`config.mk`:
```
export PLATFORM = asap7
export DESIGN_NAME = calu_addsub_pipe
export DESIGN_NICKNAME = d
export VERILOG_FILES = /design/src/rtl/calu_pkg.sv /design/src/rtl/calu_addsub_pipe_cla_group.sv /design/src/rtl/calu_addsub_pipe.sv
export SDC_FILE = /design/constraint.sdc
export NUM_CORES = 1
export LEC_CHECK = 0
export BUFFER_PORTS_ARGS = -buffer_cell BUFx2_ASAP7_75t_R
export CAP_MARGIN = 25
export CELL_PAD_IN_SITES_DETAIL_PLACEMENT = 1
export CELL_PAD_IN_SITES_GLOBAL_PLACEMENT = 1
export CORE_MARGIN = 1
export CORE_UTILIZATION = 43
export CORNER = TC
export CTS_CLUSTER_DIAMETER = 15
export CTS_CLUSTER_SIZE = 25
export DETAILED_ROUTE_END_ITERATION = 7
export PLACE_DENSITY = 0.81
export SYNTH_ARGS = -nofsm -noshare
export SYNTH_HDL_FRONTEND = slang
export SYNTH_SLANG_ARGS = --single-unit
```
`constraint.sdc`:
```
# times in ps, capacitances in fF
create_clock -name clk -period 580 [get_ports clk]
set_clock_uncertainty 10 [all_clocks]
set_input_delay 29 -clock clk [delete_from_list [all_inputs] [get_ports clk]]
set_output_delay 29 -clock clk [all_outputs]
set_load 0.5 [all_outputs]
```
`src/rtl/calu_pkg.sv`:
```
// calu_pkg: shared definitions for the CALU add/subtract datapath.
//   calu_op_t   - two-bit operation code carried on in_op
//   FLAG_*      - bit positions inside the four-bit {N, Z, C, V} flag vector
//   op_carry_in - carry-in selection for each operation
package calu_pkg;

    typedef enum logic [1:0] {
        OP_ADD = 2'b00,
        OP_SUB = 2'b01,
        OP_ADC = 2'b10,
        OP_SBC = 2'b11
    } calu_op_t;

    localparam int FLAG_N = 3;
    localparam int FLAG_Z = 2;
    localparam int FLAG_C = 1;
    localparam int FLAG_V = 0;

    // SUB forms a - b as a + ~b + 1; the chaining ops take the external carry.
    function automatic logic op_carry_in(input calu_op_t op, input logic carry);
        logic cin;
        case (op)
            OP_ADD:  cin = 1'b0;
            OP_SUB:  cin = 1'b1;
            default: cin = carry;
        endcase
        return cin;
    endfunction

endpackage

```
`src/rtl/calu_addsub_pipe_cla_group.sv`:
```
// cla_group: one GROUP-bit carry-lookahead slice.
//   a, b  in   GROUP  operand bits (b already conditionally inverted)
//   cin   in   1      carry into the least significant bit of the group
//   sum   out  GROUP  sum bits
//   bg    out  1      block generate (group produces a carry regardless of cin)
//   bp    out  1      block propagate (group passes cin straight through)
module cla_group #(
    parameter int GROUP = 4
) (
    input  logic [GROUP-1:0] a,
    input  logic [GROUP-1:0] b,
    input  logic             cin,
    output logic [GROUP-1:0] sum,
    output logic             bg,
    output logic             bp
);

    logic [GROUP-1:0] gen;
    logic [GROUP-1:0] prop;
    logic [GROUP-1:0] carry;

    assign gen  = a & b;
    assign prop = a ^ b;
    assign sum  = prop ^ carry;
    assign bp   = &prop;

    // Bit carries and the block generate are both expanded from the same
    // generate/propagate terms; the block generate assumes a zero carry-in
    // so the caller can combine groups as bg | (bp & cin).
    always_comb begin
        logic acc;
        carry[0] = cin;
        for (int i = 1; i < GROUP; i++) begin
            carry[i] = gen[i-1] | (prop[i-1] & carry[i-1]);
        end
        acc = 1'b0;
        for (int i = 0; i < GROUP; i++) begin
            acc = gen[i] | (prop[i] & acc);
        end
        bg = acc;
    end

endmodule

```
`src/rtl/calu_addsub_pipe.sv`:
```
// calu_addsub_pipe: pipelined carry-lookahead adder/subtractor.
//   clk, rst_n           clock, synchronous active-low reset
//   in_valid / in_ready  operand beat handshake
//   in_a, in_b           WIDTH-bit operands
//   in_op                ADD, SUB, ADC, SBC (calu_op_t)
//   in_carry             carry-in for ADC/SBC
//   sat                  signed saturate enable (only when CALU_SAT_EN is defined)
//   out_valid/out_ready  result handshake
//   out_result           WIDTH-bit sum or difference
//   out_flags            {N, Z, C, V}
// Optional feature macro: CALU_SAT_EN adds the sat port and signed clamping.
//
// Stage k adds groups k*GPS .. (k+1)*GPS-1. Only the inter-stage carry is a
// real pipeline quantity; operands and partial sums ride along with the beat.
// The last stage writes the result/flag registers directly, so the latency is
// exactly STAGES cycles. The whole pipe advances together (global stall).
module calu_addsub_pipe
    import calu_pkg::*;
#(
    parameter int WIDTH  = 16,
    parameter int GROUP  = 4,
    parameter int STAGES = 2
) (
    input  logic             clk,
    input  logic             rst_n,
    input  logic             in_valid,
    output logic             in_ready,
    input  logic [WIDTH-1:0] in_a,
    input  logic [WIDTH-1:0] in_b,
    input  logic [1:0]       in_op,
    input  logic             in_carry,
`ifdef CALU_SAT_EN
    input  logic             sat,
`endif
    output logic             out_valid,
    input  logic             out_ready,
    output logic [WIDTH-1:0] out_result,
    output logic [3:0]       out_flags
);

    localparam int NGROUPS = WIDTH / GROUP;
    localparam int GPS     = NGROUPS / STAGES;
    localparam int SBITS   = GPS * GROUP;

    logic advance;

    // A full output register that is not being drained freezes every stage.
    assign advance  = !out_valid || out_ready;
    assign in_ready = advance;

    for (genvar k = 0; k < STAGES; k++) begin : stg
        logic [WIDTH-1:0] a_i;
        logic [WIDTH-1:0] b_i;
        logic [WIDTH-1:0] sum_i;
        logic [WIDTH-1:0] sum_o;
        logic             c_i;
        logic             v_i;
`ifdef CALU_SAT_EN
        logic             sat_i;
`endif
        logic [GPS:0]     gc;
        logic [GPS-1:0]   bg;
        logic [GPS-1:0]   bp;
        logic [SBITS-1:0] slice_sum;

        if (k == 0) begin : g_src
            assign a_i   = in_a;
            assign b_i   = in_b ^ {WIDTH{in_op[0]}};
            assign sum_i = '0;
            assign c_i   = op_carry_in(calu_op_t'(in_op), in_carry);
            assign v_i   = in_valid;
`ifdef CALU_SAT_EN
            assign sat_i = sat;
`endif
        end else begin : g_src
            assign a_i   = stg[k-1].g_reg.q_a;
            assign b_i   = stg[k-1].g_reg.q_b;
            assign sum_i = stg[k-1].g_reg.q_sum;
            assign c_i   = stg[k-1].g_reg.q_c;
            assign v_i   = stg[k-1].g_reg.q_v;
`ifdef CALU_SAT_EN
            assign sat_i = stg[k-1].g_reg.q_sat;
`endif
        end

        assign gc[0] = c_i;

        for (genvar j = 0; j < GPS; j++) begin : grp
            localparam int LSB = (k * GPS + j) * GROUP;

            cla_group #(
                .GROUP (GROUP)
            ) u_cla (
                .a   (a_i[LSB +: GROUP]),
                .b   (b_i[LSB +: GROUP]),
                .cin (gc[j]),
                .sum (slice_sum[j*GROUP +: GROUP]),
                .bg  (bg[j]),
                .bp  (bp[j])
            );

            assign gc[j+1] = bg[j] | (bp[j] & gc[j]);
        end

        // Splice this stage's slice into the partial sum carried by the beat.
        always_comb begin
            sum_o = sum_i;
            sum_o[k*SBITS +: SBITS] = slice_sum;
        end

        if (k < STAGES - 1) begin : g_reg
            logic [WIDTH-1:0] q_a;
            logic [WIDTH-1:0] q_b;
            logic [WIDTH-1:0] q_sum;
            logic             q_c;
            logic             q_v;
`ifdef CALU_SAT_EN
            logic             q_sat;
`endif

            // Bubbles move as valid=0; their data is never loaded.
            always_ff @(posedge clk) begin
                if (!rst_n) begin
                    q_v <= 1'b0;
                end else if (advance) begin
                    q_v <= v_i;
                    if (v_i) begin
                        q_a   <= a_i;
                        q_b   <= b_i;
                        q_sum <= sum_o;
                        q_c   <= gc[GPS];
`ifdef CALU_SAT_EN
                        q_sat <= sat_i;
`endif
                    end
                end
            end
        end else begin : g_out
            logic [WIDTH-1:0] res;
            logic [3:0]       flags;
            logic             ovf;

            assign ovf = (a_i[WIDTH-1] == b_i[WIDTH-1]) && (sum_o[WIDTH-1] != a_i[WIDTH-1]);

            // Clamp toward the sign of a; V keeps reporting the raw overflow.
            always_comb begin
                res = sum_o;
`ifdef CALU_SAT_EN
                if (sat_i && ovf) begin
                    res = a_i[WIDTH-1] ? {1'b1, {(WIDTH-1){1'b0}}} : {1'b0, {(WIDTH-1){1'b1}}};
                end
`endif
            end

            always_comb begin
                flags         = '0;
                flags[FLAG_N] = res[WIDTH-1];
                flags[FLAG_Z] = (res == '0);
                flags[FLAG_C] = gc[GPS];
                flags[FLAG_V] = ovf;
            end

            // Result registers hold their last value across bubbles and stalls.
            always_ff @(posedge clk) begin
                if (!rst_n) begin
                    out_valid  <= 1'b0;
                    out_result <= '0;
                    out_flags  <= '0;
                end else if (advance) begin
                    out_valid <= v_i;
                    if (v_i) begin
                        out_result <= res;
                        out_flags  <= flags;
                    end
                end
            end
        end
    end

endmodule
```
==> run_results.csv, run 1 <==
group,metric,value,unit
worst_setup_path,reg2reg_from,"stg[0].g_reg.q_a[8]",
power,p_sw_frac,0.3222,
worst_setup_path,rrSetupSlack,28,ps
logic_synthesis,ys_types,36,
detailed_routing,wl_per_cell,1.545,µm
timing,finalSetupTns,0,ps
global_route,grt_pass1_vias,2555,
logic_synthesis,synth-xor-area-share,0.09476,
die,die_w,11.34,µm
timing,tightest_slew,234.5,ps
logic_synthesis,synthAdderAreaFrac,0.08466,
timing,slew_headroom,0.2672,
detailed_routing,dr.pass1.iters,3,
power,power_frac_clock,0.152,
clock_tree,cts_root_buf,"BUFx2",
worst_setup_path,worstReg2RegEnd,"out_flags[2]",
logic_synthesis,synth_compound_area_frac,0.1961,
worst_setup_path,crit_buf_inv,3,
hold_path,hold_start,"in_a[5]",
global_route,grt-ovfl-total,0,
die,start_util,0.4403,
logic_synthesis,synthesis.area,37.54,µm²
logic_synthesis,syn-num-nets,337,
worst_setup_path,crit_required,610,ps
timing,fmax,1811,MHz
placed_design,pre_cts_slack,36.28,ps
worst_setup_path,startpoint_type,"flop",
final_layout,synthToLayoutAreaGrowth,16.93,%
worst_setup_path,critical_path.cell_chain,"MAJx2 > MAJx2 > MAJx2 > FAx1 > FAx1 > INVx1 > FAx1 > INVx1 > FAx1 > INVx1 > FAx1 > AND4x1 > AND5x1 > NAND2x1 > OR3x1 > AOI21x1",
final_layout,final_layout_size_suffix_gt1_frac,0.4400,
global_route,grtUsageTotal,0.06500,
worst_setup_path,critPathTopFamily,"adder cells",
power,peakVddDrop,1512,µV
power,p_per_area,5965,mW/mm²
logic_synthesis,synthTopCellsByArea,"DFFHQNx1 36%, FAx1 7.1%, NAND2x1 6.8%, XOR2x2 6.0%, OA211x2 5.9%",
detailed_routing,vias,2478,
power,combPwrFrac,0.367,
detailed_routing,drc_errors,0,
worst_setup_path,slowest_delay,74,ps
die,dieHeight,11.34,µm
power,p_seq_frac,0.481,
detailed_routing,final_antenna_net_count,0,
power,p_int,0.0001775,W
clock_tree,clock_sinks,46,
logic_synthesis,synth_comb_area_leader,"compound AO/OA/AOI/OAI gates",
timing,fin_crit,552.0,ps
placed_design,place_congestion,0.5402,
logic_synthesis,synth_top_area_share,0.3573,
clock_tree,path_clk_slew,37,ps
clock_tree,cts_tree,"done",
timing,setup_slack,27.97,ps
worst_setup_path,ff2ff_path_depth,16,
worst_setup_path,path_max_fanout,3,
worst_setup_path,arrival,582,ps
placed_design,io_buffers,60,
final_layout,antenna_cells,0,
hold_path,min_path_cells,3,
final_layout,nets,402,
logic_synthesis,seq_area_frac_synth,0.3573,
timing,setup_viol,0,
clock_tree,cts_buffers,5,
clock_tree,cts_resized,0,
timing,rsz0062_at_grt,"false",
logic_synthesis,ys.flop_type,"DFFHQNx1",
placed_design,hpwl,530.7,µm
detailed_routing,drt-total-wl,646,µm
job,max-cap-violations,0,
worst_setup_path,worstSetupPathType,"reg -> reg",
logic_synthesis,async_flop_share,0,
timing,hold_violations,0,
logic_synthesis,yosys_warnings,1,
clock_tree,cts_buffer_depth,2,
timing,period_share,0.9518,
worst_setup_path,critPathCaptureType,"flop",
timing,drv_slew,0,
die,num_rows,34,
hold_path,hold_path.class,"in -> reg",
power,leakage,33.31,nW
logic_synthesis,ys_ff_latch,46,
global_route,grt_pass1_wl,1080,µm
worst_setup_path,crit_top_cell,"FAx1",
logic_synthesis,synth-simple-area-share,0.1674,
logic_synthesis,syn_avg_cell_area,0.1317,µm²
status,status,"complete, no violations",
global_route,grt_max_degree,32,
die,coreArea,85.26,µm²
die,io_pins,61,
clock_tree,htree_num_levels,2,
logic_synthesis,synth_largest_area_cell,"DFFHQNx1",
clock_tree,clk_latency,55,ps
power,switchingPower,0.00008437,W
worst_setup_path,cp_slowest_cell,"DFFHQNx1",
die,dieArea,128.7,µm²
detailed_routing,via_per_inst,5.928,
hold_path,min_to,"stg[0].g_reg.q_sum[5]",
logic_synthesis,synth_cells,285,
detailed_routing,drt_iter0_markers,75,
==> cell type report <==
class                      count  area, µm²
clock buffer                   7     0.5103
fill                         606      41.36
inverter                      51      2.289
multi-input combinational    173      20.38
sequential                    46      13.41
tap                           68      1.983
timing repair buffer          73      5.322
==> stage by stage <==
step | total power, W | utilization | hold WS [ps] | std cells | cell area, µm²
finish | 0.0002619 | 0.5149 | 3.071 | 418 | 43.90
global route | 0.0002717 | 0.5149 | 1.423 | 418 | 43.90
CTS | 0.0002633 | 0.5149 | 1.862 | 418 | 43.90
detailed placement | 0.0002257 | 0.4978 | 44.70 | 398 | 42.44
global placement | 0.0002240 | 0.4978 | 44.36 | 398 | 42.44
floorplan | 0.0002083 | - | 27.20 | 285 | 37.54
==> per-layer routing <==
| metal | GRT usage | vias to the layer above | wire (µm) |
|---|---|---|---|
| M4 | 0.02666 | 32 | 49 |
| M2 | 0.1448 | 1333 | 267 |
| M5 | 0.01799 | 0 | 24 |
| M1 | - | 1020 | - |
| M7 | 0 | - | 0 |
| M3 | 0.1282 | 93 | 305 |
| M6 | 0 | 0 | 0 |
==> cell usage after synthesis, drive strengths merged (2+ instances only) <==
master and number:
XOR2 16, OAI22 2, AND5 2, OA21 11, NOR2 9, AO21 12
XNOR2 6, AND2 9, AND3 5, AO221 5, AO32 3, AND4 2
FA 13, BUF 15, NAND2 29, OAI21 3, MAJ 4, OR3 7
DFFHQN 46, AOI21 6, OR2 6, INV 51, OA211 19
==> worst max path at each step <==
stage / from / end / depth (start not counted)
2_1_floorplan: stg[0].g_reg.q_a[8] / out_flags[2] / 16
3_3_place_gp: stg[0].g_reg.q_a[8] / out_flags[2] / 16
3_5_place_dp: stg[0].g_reg.q_a[8] / out_flags[2] / 16
4_1_cts: stg[0].g_reg.q_a[8] / out_flags[2] / 16
5_1_grt: stg[0].g_reg.q_a[8] / out_flags[2] / 16
6_report: stg[0].g_reg.q_a[8] / out_flags[2] / 16
==> registers in the layout, indices dropped and copies added (netlist names) <==
register	cells
out_result	16
stg.g_reg.q_c	1
out_flags	3
stg.g_reg.q_b	8
stg.g_reg.q_a	8
out_valid	1
stg.g_reg.q_sum	8
stg.g_reg.q_v	1
==> layout by cell type, fill, tap and decap left out, types with 9 or more instances in the layout <==
cell type   n
DFFHQNx1   46
OA211x2    19
BUFx2      80
AO21x1     12
OA21x2     11
AND2x2      9
XOR2x2     14
FAx1       13
NAND2x1    29
INVx1      49
==> worst min-delay path: cells and delay by family <==
family	cells	cell delay, ps
fa+ha+maj	1	23
buf+inv	1	22
compound gates	1	12
==> timing repair <==
action	4_1_cts	5_1_grt
endpoints found under the setup margin	0	0
hold endpoints to repair	10	0
setup buffers	0	0
hold buffers	13	0
==> logic make-up (layout without fill, tap and decap cells) <==
family	count (synthesis)	after routing
and+or+nand+nor	70	70
buffers and inverters	66	131
AOI/OAI and AO/OA	64	64
DFF	46	46
xor gates and xnor gates	22	22
adders and majority gates	17	17
==> power by group through the flow <==
| stage | Sequential [W] | Clock [W] | Combinational [W] |
|---|---|---|---|
| 6_report | 0.000126 | 0.0000397 | 0.0000961 |
| 5_1_grt | 0.000127 | 0.0000430 | 0.000102 |
| 4_1_cts | 0.000126 | 0.0000401 | 0.0000969 |
| 3_5_place_dp | 0.000130 | 0 | 0.0000953 |
| 3_3_place_gp | 0.000130 | 0 | 0.0000937 |
| 2_1_floorplan | 0.000129 | 0 | 0.0000792 |
Power figures use the tool's default switching activity.
==> run 2, diff against run 1 <==
- CELL_PAD_IN_SITES_DETAIL_PLACEMENT: 1 -> 0
- CORE_ASPECT_RATIO: not set -> 0.5
- GPL_TIMING_DRIVEN: not set -> 0
==> run 2 against run 1 <==
Count of clock-buffer cells in the layout decreased by 1; utilization is 1.0 points higher; clock power increased by 25%; global-route usage grew 0.10 points; cell count down 1.7%; combinational power rose by 2%; largest cell class unchanged.
==> run_results.csv, run 2 (synthesized netlist as in run 1, its figures left out) <==
group,metric,value,unit
timing,setup_slack,34.16,ps
worst_setup_path,ff2ff_path_depth,16,
hold_path,hold_start,"in_a[1]",
worst_setup_path,worstSetupPathType,"reg -> reg",
worst_setup_path,slowest_delay,72,ps
clock_tree,cts_buffers,5,
timing,setup_viol,0,
clock_tree,clk_latency,58,ps
timing,fin_crit,545.8,ps
global_route,grt_pass1_vias,2526,
final_layout,antenna_cells,0,
final_layout,nets,415,
detailed_routing,drc_errors,0,
worst_setup_path,cp_slowest_cell,"DFFHQNx1",
die,io_pins,61,
detailed_routing,wl_per_cell,1.662,µm
timing,period_share,0.9411,
worst_setup_path,startpoint_type,"flop",
final_layout,final_layout_size_suffix_gt1_frac,0.4601,
power,leakage,35.39,nW
timing,slew_headroom,0.7647,
die,start_util,0.4397,
global_route,grt_pass1_wl,1136,µm
worst_setup_path,critPathTopFamily,"adder cells",
timing,rsz0062_at_grt,"false",
die,dieArea,130.9,µm²
final_layout,layout_common_cells,"81 x BUFx2, 49 x INVx1, 46 x DFFHQNx1",
power,peakVddDrop,1490,µV
timing,drv_slew,0,
worst_setup_path,critical_path.cell_chain,"MAJx2 > MAJx2 > MAJx2 > FAx1 > FAx1 > INVx1 > FAx1 > INVx1 > FAx1 > INVx1 > FAx1 > AND4x1 > AND5x1 > NAND2x1 > OR3x1 > AOI21x1",
final_layout,layout_commonest_cell,"BUFx2",
placed_design,place_congestion,0.5157,
clock_tree,cts_resized,0,
worst_setup_path,reg2reg_from,"stg[0].g_reg.q_a[8]",
detailed_routing,via_per_inst,6.290,
timing,tightest_slew,75.31,ps
detailed_routing,vias,2585,
job,max-cap-violations,0,
worst_setup_path,arrival,581,ps
final_layout,regArea,13.41,µm²
detailed_routing,drt-total-wl,683,µm
detailed_routing,dr.pass1.iters,3,
timing,hold_violations,0,
clock_tree,clock_sinks,46,
clock_tree,cts_setup_buffers,0,
clock_tree,cts_root_buf,"BUFx4",
placed_design,hpwl,574.6,µm
worst_setup_path,crit_buf_inv,3,
final_layout,multi_input_area,20.38,µm²
final_layout,synthToLayoutAreaGrowth,19.38,%
worst_setup_path,rrSetupSlack,34,ps
worst_setup_path,critPathCaptureType,"flop",
final_layout,fin_cells,411,
die,dieHeight,8.607,µm
die,die_w,15.21,µm
global_route,grt_max_degree,14,
timing,finalSetupTns,0,ps
worst_setup_path,path_max_fanout,3,
hold_path,hold_path.class,"in -> reg",
hold_path,min_path_cells,3,
placed_design,pre_cts_slack,30.25,ps
clock_tree,htree_num_levels,2,
detailed_routing,drt_iter0_markers,89,
global_route,grt-ovfl-total,0,
clock_tree,cts_tree,"done",
clock_tree,path_clk_slew,27,ps
worst_setup_path,worstReg2RegEnd,"out_flags[2]",
final_layout,fillCellCount,451,
placed_design,post-place-cells,391,
placed_design,io_buffers,58,
clock_tree,hold_buffers,13,
hold_path,min_to,"stg[0].g_reg.q_sum[1]",
timing,fmax,1832,MHz
global_route,grtUsageTotal,0.06601,
final_layout,regMostFlops,"out_result",
timing,hold_ws,0.6731,ps
die,coreArea,85.38,µm²
power,p_per_area,6125,mW/mm²
status,status,"complete, no violations",
clock_tree,cts_buffer_depth,2,
die,num_rows,24,
worst_setup_path,crit_top_cell,"FAx1",
detailed_routing,final_antenna_net_count,0,
final_layout,largest_reg_flops,16,
worst_setup_path,crit_required,615,ps
==> run 2: worst max path at each step <==
stage | from | end | slack [ps] | cells past startpoint
final | stg[0].g_reg.q_a[8] | out_flags[2] | 34 | 16
after global routing | stg[0].g_reg.q_a[8] | out_flags[2] | 14 | 16
after CTS | stg[0].g_reg.q_a[8] | out_flags[2] | 29 | 16
after detailed placement | stg[0].g_reg.q_a[8] | out_flags[2] | 30 | 16
after global placement | stg[0].g_reg.q_a[8] | out_flags[2] | 32 | 16
after floorplan | stg[0].g_reg.q_a[8] | out_flags[2] | 57 | 16
==> run 2: final cells by class <==
| type | instances | area share |
|---|---|---|
| multi-input cells | 173 | 0.4548 |
| flip-flops and latches | 46 | 0.2993 |
| repair buffers | 71 | 0.1155 |
| inverters | 51 | 0.05107 |
| plain buffers | 15 | 0.03253 |
| well taps | 48 | 0.03123 |
| clock buffers | 6 | 0.01399 |
| clock inverters | 1 | 0.001627 |
==> run 2: metrics by stage <==
stage	utilization	total power (W)	area (µm²)
finish	0.5249	0.0002745	44.82
floorplan	-	0.0002083	37.54
CTS	0.5249	0.0002755	44.82
detailed placement	0.5056	0.0002278	43.17
global route	0.5249	0.0002831	44.82
global placement	0.5056	0.0002268	43.17
==> run 2: tightest hold or removal path, delay by kind of cell <==
kind | cells | cell delay [ps]
buf+inv | 1 | 19
fa+ha+maj | 1 | 24
compound gates | 1 | 13
==> run 2: report_power, final <==
| part | switching, W | leakage [nW] | internal [W] | total (W) |
|---|---|---|---|---|
| registers | 0.0000119 | 10.4 | 0.000115 | 0.000127 |
| clock network | 0.0000301 | 0.810 | 0.0000196 | 0.0000497 |
| logic | 0.0000457 | 24.1 | 0.0000520 | 0.0000977 |
==> run 2: per-layer routing <==
layer / share of wire / up-vias / global-route usage / wire (µm)
M7: 0 / - / 0 / 0
M4: 0.081 / 41 / 0.02354 / 55
M6: 0 / 0 / 0 / 0
M3: 0.42 / 121 / 0.1159 / 288
M1: - / 1046 / - / -
M2: 0.43 / 1377 / 0.1528 / 293
M5: 0.066 / 0 / 0.03177 / 45
==> run 3, diff against run 2 <==
- PLACE_DENSITY: 0.81 -> not set
- PLACE_DENSITY_LB_ADDON: not set -> 0.1
- clock period: 580 -> 550 ps (I/O delays scaled with it)
==> run 3 against run 2 <==
Non-clock buffer count is 6 higher; power increased by 17%; via count is 1.5% higher; maximum frequency is 2.9% higher; sequential power increased by 5%; first-iteration DRC count decreased by 45%; setup slack got worse by 14 ps; largest cell class unchanged; routed wire length rose by 4.7%; utilization grew 1.3 points.
==> run_results.csv, run 3 (synthesized netlist as in run 1, its figures left out) <==
group,metric,value,unit
status,status,"complete, no violations",
timing,period_share,0.9641,
final_layout,fin_cells,418,
worst_setup_path,ff2ff_path_depth,16,
final_layout,regMostFlops,"out_result",
final_layout,layout_commonest_cell,"BUFx2",
detailed_routing,drt_iter0_markers,49,
die,num_rows,24,
worst_setup_path,cp_slowest_cell,"DFFHQNx1",
worst_setup_path,slowest_delay,66,ps
placed_design,dpl-instance-area,43.17,µm²
worst_setup_path,crit_top_cell,"FAx1",
worst_setup_path,arrival,566,ps
timing,drv_slew,0,
timing,hold_violations,0,
placed_design,post-place-cells,391,
hold_path,min_to,"stg[0].g_reg.q_b[8]",
clock_tree,clock_sinks,46,
clock_tree,clk_latency,57,ps
final_layout,synthToLayoutAreaGrowth,22.25,%
die,io_pins,61,
final_layout,final_layout_size_suffix_gt1_frac,0.4703,
worst_setup_path,path_max_fanout,3,
worst_setup_path,reg2reg_from,"stg[0].g_reg.q_c",
hold_path,min_path_cells,3,
job,max-cap-violations,0,
final_layout,regArea,13.41,µm²
power,peakVddDrop,1834,µV
clock_tree,cts_root_buf,"BUFx4",
detailed_routing,dr.pass1.iters,4,
timing,setup_viol,0,
worst_setup_path,worstSetupPathType,"reg -> reg",
clock_tree,cts_resized,0,
clock_tree,cts_buffer_depth,2,
final_layout,layout_common_cells,"82 x BUFx2, 49 x INVx1, 46 x DFFHQNx1",
clock_tree,cts_tree,"done",
detailed_routing,wl_per_cell,1.711,µm
final_layout,stdcell_area,45.90,µm²
worst_setup_path,critPathCaptureType,"flop",
timing,hold_ws,4.152,ps
worst_setup_path,crit_required,585,ps
timing,tightest_slew,91.16,ps
global_route,grt-ovfl-total,0,
hold_path,hold_path.class,"in -> reg",
timing,fin_crit,530.3,ps
detailed_routing,via_per_inst,6.280,
die,coreArea,85.38,µm²
final_layout,multi_input_area,20.38,µm²
power,p_per_area,6972,mW/mm²
timing,rsz0062_at_grt,"true",
worst_setup_path,startpoint_type,"flop",
hold_path,hold_start,"in_b[8]",
die,start_util,0.4397,
detailed_routing,final_antenna_net_count,0,
detailed_routing,drt-total-wl,715,µm
worst_setup_path,critical_path.cell_chain,"MAJx2 > MAJx2 > MAJx2 > FAx1 > FAx1 > INVx1 > FAx1 > INVx1 > FAx1 > INVx1 > FAx1 > AND4x1 > AND5x1 > NAND2x1 > OR3x1 > AOI21x1",
placed_design,io_buffers,58,
final_layout,nets,421,
global_route,grt_pass1_wl,1151,µm
worst_setup_path,rrSetupSlack,20,ps
die,die_w,15.21,µm
final_layout,fillCellCount,483,
clock_tree,cts_buffers,5,
timing,slew_headroom,0.7151,
global_route,grt_pass1_vias,2489,
global_route,grtUsageTotal,0.06918,
final_layout,utilization,0.5376,
placed_design,hpwl,578.1,µm
global_route,grt_max_degree,15,
die,dieArea,130.9,µm²
placed_design,place_congestion,0.5290,
detailed_routing,drc_errors,0,
detailed_routing,vias,2625,
clock_tree,htree_num_levels,2,
worst_setup_path,worstReg2RegEnd,"out_flags[2]",
power,leakage,36.94,nW
final_layout,antenna_cells,0,
timing,finalSetupTns,0,ps
die,dieHeight,8.607,µm
clock_tree,path_clk_slew,26,ps
final_layout,largest_reg_flops,16,
timing,fmax,1886,MHz
run 3: cell types whose count changed in the layout (fill, tap and decap cells not counted):
cell,previous run,this run
INVx3,1,0
BUFx2,81,82
BUFx3,1,6
BUFx10,0,1
BUFx24,0,1
run 3: report_power, final:
group | internal (W) | total (W) | switching (W)
logic | 0.0000583 | 0.000109 | 0.0000504
clock network | 0.0000454 | 0.0000782 | 0.0000328
registers | 0.000122 | 0.000133 | 0.0000115
run 3: how the worst max path moves through the flow:
stage | cells after the start | slack (ps) | endpoint | from
floorplan | 16 | 27 | out_flags[2] | stg[0].g_reg.q_a[8]
global placement | 16 | -3 | out_flags[2] | stg[0].g_reg.q_a[8]
detailed placement | 16 | -4 | out_flags[2] | stg[0].g_reg.q_a[8]
CTS | 16 | 4 | out_flags[2] | stg[0].g_reg.q_a[8]
global route | 16 | -0.5 | out_flags[2] | stg[0].g_reg.q_a[8]
finish | 16 | 20 | out_flags[2] | stg[0].g_reg.q_c
run 3: repair_timing:
action | 4_1_cts | 5_1_grt
setup buffers | 1 | 4
setup endpoints to repair | 1 | 1
pin swaps | 1 | 1
cloned | 0 | 0
endpoints found under the hold margin | 11 | 0
hold buffers | 14 | 0
run 3: per-stage QoR:
step	total power (W)	setup slack, ps
after floorplan	0.0002197	27.03
after global placement	0.0002395	-3.215
after detailed placement	0.0002403	-3.989
after CTS	0.0003191	4.077
after global routing	0.0003299	-0.5392
final	0.0003200	19.73
run 3: area by class of cell:
| class | count | area share |
|---|---|---|
| buffer | 15 | 0.03177 |
| tap | 48 | 0.03050 |
| sequential | 46 | 0.2922 |
| inverter | 51 | 0.04987 |
| multi-input combinational | 173 | 0.4441 |
| clock buffer | 8 | 0.02764 |
| timing repair buffer | 77 | 0.1239 |
run 3: worst max-delay path, delay by kind of cell (launching register included):
kind	cells	cell delay, ps
AND/OR/NAND/NOR	4	123
buffers and inverters	3	59
adder cells (fa/ha/maj)	8	245
AO/OA/AOI/OAI	1	12
flip-flops	1	66
run 3: layer usage:
metal  wire length, µm  vias up  global-route usage
M3                 305      133              0.1223
M4                  64       33             0.02843
M2                 315     1399              0.1641
M5                  30        0             0.02351
M1                   -     1060                   -
M6                   0        0                   0
M7                   0        -                   0
